`src/rtl/spi_xfer_sequencer.sv`:
```
// spi_xfer_sequencer: round-robin two-client byte-burst sequencer for the SPI_TOP master pins.
// Latency: req sampled -> gnt +1 cycle, tx_pop/SS low/SPE +2; SPIF rise sampled -> rx_valid next cycle.
// Backpressure: clients hold req level; a granted burst always runs its full byte count (watchdog abort with SPI_SEQ_TIMEOUT_EN).
module spi_xfer_sequencer #(
  parameter int unsigned TIMEOUT_CYCLES = 1024
) (
  input  logic        clk,
  input  logic        rst,
  input  logic [1:0]  req,
  input  logic [3:0]  len0,
  input  logic [3:0]  len1,
  input  logic [10:0] cfg0,
  input  logic [10:0] cfg1,
  input  logic [7:0]  tx0,
  input  logic [7:0]  tx1,
  output logic [1:0]  gnt,
  output logic [1:0]  tx_pop,
  output logic [7:0]  rx_data,
  output logic [1:0]  rx_valid,
  output logic [1:0]  done,
  output logic [1:0]  err,
  output logic        busy,
  output logic [7:0]  spcr_out,
  output logic [7:0]  spibr_out,
  output logic        lsbfe_out,
  output logic [7:0]  spdr_out,
  output logic        ss_master_out,
  input  logic        spif_in,
  input  logic [7:0]  spdr_in
);

  typedef enum logic [2:0] {
    IDLE  = 3'd0,
    GRANT = 3'd1,
    LOAD  = 3'd2,
    XFER  = 3'd3,
    DONE  = 3'd4
  } state_t;

  state_t      state;
  logic        owner;       // requester that owns the current burst
  logic        last_owner;  // round-robin pointer: requester granted last
  logic        pick;
  logic        spe;
  logic        cpol;
  logic        cpha;
  logic        spif_q;
  logic        spif_rise;
  logic [4:0]  remaining;
  logic [1:0]  owner_oh;
  logic [3:0]  owner_len;
  logic [10:0] owner_cfg;
  logic [7:0]  owner_tx;

  assign owner_oh  = owner ? 2'b10 : 2'b01;
  assign owner_len = owner ? len1 : len0;
  assign owner_cfg = owner ? cfg1 : cfg0;
  assign owner_tx  = owner ? tx1  : tx0;
  assign spif_rise = spif_in & ~spif_q;

  // SPCR image: SPE, MSTR fixed at 1, CPOL, CPHA; all other bits zero.
  assign spcr_out = {1'b0, spe, 1'b0, 1'b1, cpol, cpha, 2'b00};

`ifdef SPI_SEQ_TIMEOUT_EN
  localparam int unsigned WD_W = (TIMEOUT_CYCLES < 2) ? 1 : $clog2(TIMEOUT_CYCLES);
  logic [WD_W-1:0] wd_cnt;
  logic            timed_out;
  logic [1:0]      err_q;
  logic            wd_expire;

  // Last XFER cycle of the watchdog window.
  assign wd_expire = (wd_cnt == WD_W'(TIMEOUT_CYCLES - 1));
  assign err       = err_q;
`else
  // Watchdog limit only matters in the timeout build.
  logic unused_timeout;
  assign unused_timeout = (TIMEOUT_CYCLES == 0);
  assign err            = 2'b00;
`endif

  // Winner selection: on contention the requester not granted last wins.
  always_comb begin
    pick = 1'b0;
    if (req == 2'b11) begin
      pick = ~last_owner;
    end else if (req[1]) begin
      pick = 1'b1;
    end
  end

  // Sequencer FSM; every output is a register updated on the edge leaving a state.
  always_ff @(posedge clk or negedge rst) begin
    if (!rst) begin
      state         <= IDLE;
      owner         <= 1'b0;
      last_owner    <= 1'b1;
      remaining     <= 5'd0;
      spe           <= 1'b0;
      cpol          <= 1'b0;
      cpha          <= 1'b0;
      spif_q        <= 1'b0;
      gnt           <= 2'b00;
      tx_pop        <= 2'b00;
      rx_valid      <= 2'b00;
      done          <= 2'b00;
      rx_data       <= 8'h00;
      busy          <= 1'b0;
      spibr_out     <= 8'h00;
      lsbfe_out     <= 1'b0;
      spdr_out      <= 8'h00;
      ss_master_out <= 1'b1;
`ifdef SPI_SEQ_TIMEOUT_EN
      wd_cnt        <= '0;
      timed_out     <= 1'b0;
      err_q         <= 2'b00;
`endif
    end else begin
      spif_q   <= spif_in;
      gnt      <= 2'b00;
      tx_pop   <= 2'b00;
      rx_valid <= 2'b00;
      done     <= 2'b00;
`ifdef SPI_SEQ_TIMEOUT_EN
      err_q    <= 2'b00;
`endif
      case (state)
        IDLE: begin
          if (|req) begin
            owner <= pick;
            busy  <= 1'b1;
            state <= GRANT;
          end
        end
        GRANT: begin
          gnt       <= owner_oh;
          remaining <= (owner_len == 4'd0) ? 5'd16 : {1'b0, owner_len};
          lsbfe_out <= owner_cfg[10];
          cpol      <= owner_cfg[9];
          cpha      <= owner_cfg[8];
          spibr_out <= owner_cfg[7:0];
          state     <= LOAD;
        end
        LOAD: begin
          spdr_out      <= owner_tx;
          tx_pop        <= owner_oh;
          ss_master_out <= 1'b0;
          spe           <= 1'b1;
`ifdef SPI_SEQ_TIMEOUT_EN
          wd_cnt        <= '0;
`endif
          state         <= XFER;
        end
        XFER: begin
          if (spif_rise) begin
            rx_data   <= spdr_in;
            rx_valid  <= owner_oh;
            remaining <= remaining - 5'd1;
            state     <= (remaining != 5'd1) ? LOAD : DONE;
`ifdef SPI_SEQ_TIMEOUT_EN
          end else if (wd_expire) begin
            spe           <= 1'b0;
            ss_master_out <= 1'b1;
            timed_out     <= 1'b1;
            state         <= DONE;
          end else begin
            wd_cnt <= wd_cnt + 1'b1;
`endif
          end
        end
        DONE: begin
          spe           <= 1'b0;
          ss_master_out <= 1'b1;
          done          <= owner_oh;
          last_owner    <= owner;
          busy          <= 1'b0;
`ifdef SPI_SEQ_TIMEOUT_EN
          err_q         <= timed_out ? owner_oh : 2'b00;
          timed_out     <= 1'b0;
`endif
          state         <= IDLE;
        end
        default: state <= IDLE;
      endcase
    end
  end

endmodule

```
`config.mk`:
```
export PLATFORM = ihp-sg13g2
export DESIGN_NAME = spi_xfer_sequencer
export DESIGN_NICKNAME = d
export VERILOG_FILES = /design/src/rtl/spi_xfer_sequencer.sv
export SDC_FILE = /design/constraint.sdc
export NUM_CORES = 1
export LEC_CHECK = 0
export ABC_AREA = 1
export BUFFER_PORTS_ARGS = -buffer_cell sg13g2_buf_2
export CORE_MARGIN = 22
export CORE_UTILIZATION = 49
export DETAILED_ROUTE_END_ITERATION = 10
export PLACE_DENSITY = 0.79
export SYNTH_ARGS = -nofsm -noshare
export SYNTH_HDL_FRONTEND = slang
export SYNTH_SLANG_ARGS = --single-unit
```
`constraint.sdc`:
```
create_clock -name clk -period 1 [get_ports clk]
set_input_delay 0.15 -clock clk [delete_from_list [all_inputs] [get_ports clk]]
set_output_delay 0.15 -clock clk [all_outputs]
set_load 0.01 [all_outputs]
```
* Word-level counts from Yosys, hierarchy flattened *
Cells that the tools add are included.

storage, ports and cells
  output and inout port bits = 45
  logic and storage cells = 63
  register bits after elaboration = 49
  bits of input ports = 59

operators by class
  $add $sub $neg = 1
  bitwise gates (word level) = 3
  mux-type cells = 22
  reduce and logical (&&, ||, !) cells = 11
  eq/ne operators = 8

operator list
  operator             count
  $mux 2               6
  $pmux 3 s4           1
  $mux 11              1
  $mux 5               2
  $pmux 5 s2           1
  $reduce_and 2->1     5
  $mux 3               3
  $mux 8               1
  $eq 3x2->1 const B   2
  $pmux 1 s2           3
  $reduce_bool 2->1    3
  $ne 5x1->1 const B   1
  $sub 5x1->5 const B  1
  $logic_not 4->1      1
  $mux 4               1
  $ne 2x2->1 const B   2
  $eq 3x1->1 const B   1
  $eq 3x3->1 const B   1
  $logic_not 3->1      1
  $mux 1               3
  $eq 2x2->1 const B   1
  $not 1->1            2
  $reduce_or 2->1      1
  $and 1x1->1          1

* Depth between registers and ports, before layout *
Gate-level depths: netlist of the first run.

  depth in word-level cells = 4
  mapped depth = 9
  gate-level depth less buffers = 8

* Least setup slack after synthesis of the first run *
No wires, ideal clock.

  path type = reg-to-reg
  start = register state[1]
  end = register rx_data[0]
  slack = 91 ps
  setup time = 122 ps
  period minus slack after synthesis = 909 ps
  arrival time = 787 ps
  path buffers = 2
  stages on the path, launching flop included = 6
  required time = 878 ps
  cells stage by stage = dfrbpq_1 -> buf_8 -> nand3_1 -> buf_4 -> nor2_2 -> mux2_1

on the way
  longest elaborated chain between the ends = 2

ends and longest elaborated chain
  what                               line  source
  start, declared                    40    state_t state;
  start signal, assigned             158   state <= (remaining != 5'd1) ? LOAD : DONE;
  $eq 3x2->1                         126   case (state)
  $reduce_and 2->1 (no source line)  --
  end signal, assigned               155   rx_data <= spdr_in;
  end, declared                      18    output logic [7:0] rx_data,

Every way passes these cells.
A chain may end at the register's enable or synchronous reset.

* Worst setup path in the final report of the first run *
  start = register state[2]
  end = register lsbfe_out

on the way
  longest elaborated chain between the ends = 1

ends and longest elaborated chain
  what                  line  source
  $eq 3x1->1            126
  end signal, assigned  137   lsbfe_out <= owner_cfg[10];
  end, declared         25    output logic lsbfe_out,

Every way passes these cells.

==> metrics, run 1 <==
largest net degree at the start of global routing 9; NetSw 0.001654 W; Non-Filler Instances 371; first-pass GRT wire length 13080 um; CTS Sinks 49; Clk pwr share 11.6%; share of cells above drive strength 1 35.04%; Avg Inst Size Synth 16.97 um^2; CP Class flop to flop; critical path data arrival time 1050 ps; Tap Count 0; count of cell types in the netlist 24; Syn Inst Count 237; Max-Cap Viols 0; IO buf count 96; period utilization 93.88%; max-fanout violation count 0; n_diodes 0; family with the most delay on the worst path simple AND/OR/NAND/NOR gates; Clock Tree Root buf_4; final layout net count 425; fillers 386; Reg power frac 59.4%; Row Count 23; Routability Congestion 0.5702; Yosys warning count 1; total CTS buffers 9; placed cell area 4997 um^2; DRT antenna net count 0; CP max-delay cell dfrbpq_2; die footprint 18110 um^2; CP endpoint kind flop; HP Class primary input to flop; Slew @ Worst Pin 235.8 ps; routed wire length 8846 um; worst-path cell chain inv_4 > nand3_1 > buf_1 > nor2_2 > buf_8 > nand2_1 > nand3_1; Die H 134.6 um; # DRC 0; Cells after DPL 348; vias in the first global route 2039; Max VDD drop 11230 uV; final standard cell area without fillers 5265 um^2; logic gate share of total power 29.0%; later-pin clock latency in the skew report 230 ps; Lkg Pwr 195.1 nW; CTS tree done; Core Area 7845 um^2; # setup viols final 0; Area growth syn-to-layout 30.96%; Max FO, Critical Path 7; global route overflow 0; Die Wd 134.6 um; Vias/cell 5.208; fin util 67.11%; Int Pwr 0.004875 W; iteration count of the initial detailed-routing pass 4; final worst setup slack 61.17 ps; vias 1932; num ports 104; Total GRT Usage 6.695%; max_slew headroom 90.60%; DP HPWL 7355 um; starting density of the core 51.25%; CTS max path bufs 2; register area share after synthesis 59.71%; WP buf/inv 3; DR iter-0 viols 69; cell mode on critical path nand3_1; CTS clk-pin slew, worst paths 50 ps; wire per inst 23.84 um; critical path's largest stage delay 190 ps; Max Slew Vio Count 0; status complete, no violations; Power Density 1240 nW/um^2; CTS H-tree lvls 3; CP Data Required Time 1110 ps; initial antenna violation count 0; fmax 1065 MHz; FF+latch count, synth 49; CP Launch Type flop; Switching Fraction 25.33%; crit path time final 938.8 ps; Post-Syn Area 4021 um^2; Place WS -1.547 ps; WHS 96.87 ps; Hold Vio Cnt, Final 0; clock skew 2.963 ps
## timing repair
action / CTS / global route
hold buffers: 0 / 1
endpoints found under the setup margin: 3 / 17
cloned: 0 / 0
endpoints found under the hold margin: 0 / 1
gates resized for setup: 0 / 9
pin swaps: 0 / 1
setup buffers: 1 / 5
## final timing paths
| kind | from | cells past startpoint | endpoint | slack, ps |
|---|---|---|---|---|
| max | state[2] | 7 | lsbfe_out | 60 |
| min | tx0[0] | 3 | spdr_out[0] | 100 |
| max reg2reg | state[2] | 7 | lsbfe_out | 60 |
| min reg2reg | busy | 2 | busy | 290 |
| max in group asynchronous | rst | 3 | rx_data[5] | 570 |
| min in group asynchronous | rst | 2 | spibr_out[7] | 220 |
## flip-flops by register name (all words and copies together) (netlist names), 2 cells and up
name	cells
done	2
gnt	2
remaining	5
rx_data	8
rx_valid	2
spdr_out	8
spibr_out	8
state	3
tx_pop	2
## logic make-up (layout without fill, tap and decap cells)
logic type	Yosys count	count (layout)	synth area share [%]
AO/OA/AOI/OAI	36	36	8.926
multiplexers	8	8	3.610
buffers and inverters	44	173	7.853
AND/OR/NAND/NOR	98	98	19.54
other	2	7	0.3610
flip-flops	49	49	59.71
## power groups by stage
stage	Clock [W]	Combinational (W)	Sequential, W
4_1_cts	0.000791	0.00187	0.00388
3_5_place_dp	0	0.00186	0.00391
5_1_grt	0.000854	0.00210	0.00393
3_3_place_gp	0	0.00181	0.00390
2_1_floorplan	0	0.000962	0.00396
6_report	0.000760	0.00189	0.00388
## through the flow
stage / total power [W] / TNS [ps]
final: 0.006529 / 0
after detailed placement: 0.005774 / -1.547
after global routing: 0.006888 / -4.480
after CTS: 0.006540 / 0
after floorplan: 0.004922 / 0
after global placement: 0.005708 / 0
## synthesized netlist by cell type
library cell | count | area share (%)
nand2b_1 | 5 | 1.1
o21ai_1 | 19 | 4.3
buf_8 | 1 | 0.59
buf_2 | 1 | 0.23
inv_1 | 24 | 3.2
nand2_1 | 50 | 9.0
inv_2 | 3 | 0.54
and2_1 | 1 | 0.23
tiehi | 1 | 0.18
a22oi_1 | 11 | 3.0
a21o_1 | 2 | 0.63
nand3b_1 | 1 | 0.32
a21oi_2 | 1 | 0.36
a21oi_1 | 3 | 0.68
nor3_1 | 3 | 0.68
nor2_1 | 14 | 2.5
nand4_1 | 1 | 0.27
tielo | 1 | 0.18
buf_1 | 12 | 2.2
nand3_1 | 19 | 4.3
nor2_2 | 4 | 1.1
mux2_1 | 8 | 3.6
buf_4 | 3 | 1.1
dfrbpq_1 | 49 | 60
## layout by cell type (no fill, tap or decap), drive strengths merged, types with 2 or more instances in the layout
cell / n
buf: 138
nand2: 50
dfrbpq: 49
inv: 34
nand3: 19
o21ai: 19
nor2: 18
a22oi: 11
mux2: 8
tielo: 6
nand2b: 5
a21oi: 4
nor3: 3
a21o: 2
## area by class of cell
cell class	count	area [um^2]	share of cell area [%]
inverter	27	157.9	2.998
tie	7	50.80	0.9649
multi-input combinational	142	1294	24.57
timing repair buffer	130	1188	22.57
clock buffer	9	130.6	2.481
sequential	49	2406	45.69
clock inverter	7	38.10	0.7236
## worst min-delay path: stages
cell	delay, ps
buf_2	60
inv_1	30
o21ai_1	50
## per-layer routing
metal,routed length (um),share of wire (%),vias to the layer above,global-route usage (%)
Metal2,4754,54,844,16.52
Metal1,-,-,1058,-
Metal5,0,0,-,0
Metal3,3990,45,30,10.94
Metal4,101,1.1,0,0
Power figures use the tool's default switching activity.
==> run 2: changes to the inputs <==
- BUFFER_PORTS_ARGS: -buffer_cell sg13g2_buf_2 -> -buffer_cell sg13g2_buf_4
- PLACE_DENSITY: 0.79 -> not set
- PLACE_DENSITY_LB_ADDON: not set -> 0.2
==> run 2 against run 1 <==
Compared with the run above:
- cell count down 2.4%
- global-route usage up 0.38 points
- clock skew up 1.2 ps
- design area up 8.4%
- worst setup slack better by 12 ps
- critical path depth down 1
- critical path type unchanged
==> metrics, run 2 (synthesized netlist as in run 1, its figures left out) <==
Max-Cap Viols 0; Reg-to-Reg Start state[2]; vias in the first global route 2073; wire per inst 25.12 um; max_slew headroom 90.78%; Die Wd 134.6 um; Row Count 23; period utilization 92.65%; max-fanout violation count 0; Lkg Pwr 179.4 nW; CP Launch Point state[2]; Hold Vio Cnt, Final 0; status complete, no violations; HP Class primary input to flop; Routability Congestion 0.5576; crit path time final 926.5 ps; CTS clk-pin slew, worst paths 50 ps; Clock Tree Root buf_4; CP Launch Type flop; clock skew 4.187 ps; Die H 134.6 um; CP endpoint kind flop; final layout net count 416; Tap Count 0; Worst R2R Setup Slack 70 ps; later-pin clock latency in the skew report 230 ps; DP HPWL 7607 um; number of cells on the worst hold path 3; CP Capture Point remaining[1]; # setup viols final 0; hold_sp tx0[5]; Vias/cell 5.296; routed wire length 9093 um; Power Density 1199 nW/um^2; die footprint 18110 um^2; n_diodes 0; DR iter-0 viols 104; share of cells above drive strength 1 34.81%; setup TNS 0 ps; CP Class flop to flop; vias 1917; starting density of the core 51.25%; RR Endpoint remaining[1]; CTS tree done; WHS 90.65 ps; critical path data arrival time 1030 ps; # DRC 0; global route overflow 0; Largest regs rx_data: 8 flops, spdr_out: 8 flops, spibr_out: 8 flops; first-pass GRT wire length 13820 um; initial antenna violation count 0; total CTS buffers 9; Max FO, Critical Path 7; CTS H-tree lvls 3; DRT antenna net count 0; iteration count of the initial detailed-routing pass 4; unrepaired setup endpoints after global routing true; Core Area 7845 um^2; Max VDD drop 11550 uV; Area growth syn-to-layout 41.92%; Worst R2R Path Depth 6; most frequent cells in the layout 108 x buf_4, 50 x nand2_1, 48 x dfrbpq_1; most common cell after layout, fill and taps aside buf_4; Slew @ Worst Pin 231.3 ps; Cells after DPL 343; Non-Filler Instances 362; fmax 1079 MHz; Max Slew Vio Count 0; largest net degree at the start of global routing 9; CP Data Required Time 1100 ps; CTS max path bufs 2; num ports 104; IO buf count 96; CTS Sinks 49; Total GRT Usage 7.076%
[run 2: cell count changes in the layout (fill, tap and decap cells not counted), sizes merged]
| cell | delta |
|---|---|
| buf | -9 |
[run 2: area by class of cell]
class	count	area [um^2]
Timing Repair Buffer	121	1635
Fill cell	369	2139
Sequential cell	49	2402
Tie cell	7	50.80
Multi-Input combinational cell	142	1294
Clock buffer	9	130.6
Clock inverter	7	38.10
Inverter	27	156.0
[run 2: power by group]
part           total, W  internal (W)  switching (W)
sequential      0.00391       0.00362       0.000286
clock          0.000770      0.000353       0.000417
combinational   0.00216       0.00117       0.000990
[run 2: through the flow]
| stage | utilization [%] | power [W] | worst slack [ps] | instance area, um^2 |
|---|---|---|---|---|
| finish | 72.73 | 0.006842 | 73.52 | 5706 |
| global route | 72.73 | 0.007212 | -24.85 | 5706 |
| CTS | 72.36 | 0.006893 | 17.50 | 5677 |
| detailed placement | 69.80 | 0.006088 | -40.26 | 5476 |
| global placement | 69.80 | 0.006014 | 66.37 | 5476 |
| floorplan | - | 0.004922 | 91.38 | 4057 |
[run 2: metal layers]
metal | GRT usage (%) | vias up | routed length [um]
Metal5 | 0 | - | 0
Metal4 | 0.4487 | 0 | 251
Metal3 | 11.12 | 32 | 4070
Metal2 | 17.60 | 846 | 4772
Metal1 | - | 1039 | -
[run 2: worst min path at each step]
stage	slack (ps)	to
global placement	250	spif_q
global route	70	spdr_out[5]
floorplan	180	spif_q
CTS	80	spdr_out[5]
detailed placement	250	spif_q
finish	90	spdr_out[5]
[run 2: what timing repair did]
item	4_1_cts	5_1_grt
pin swaps	1	1
setup buffers	1	1
gates resized for setup	1	6
hold endpoints to repair	1	0
setup endpoints to repair	7	18
hold buffers	1	0
[run 2: worst max-delay path: stages, from the launching register on]
cell      delay, ps
dfrbpq_1        180
inv_2            60
nand3_1         150
inv_1           140
nand2_1         100
o21ai_1         110
a22oi_1          60
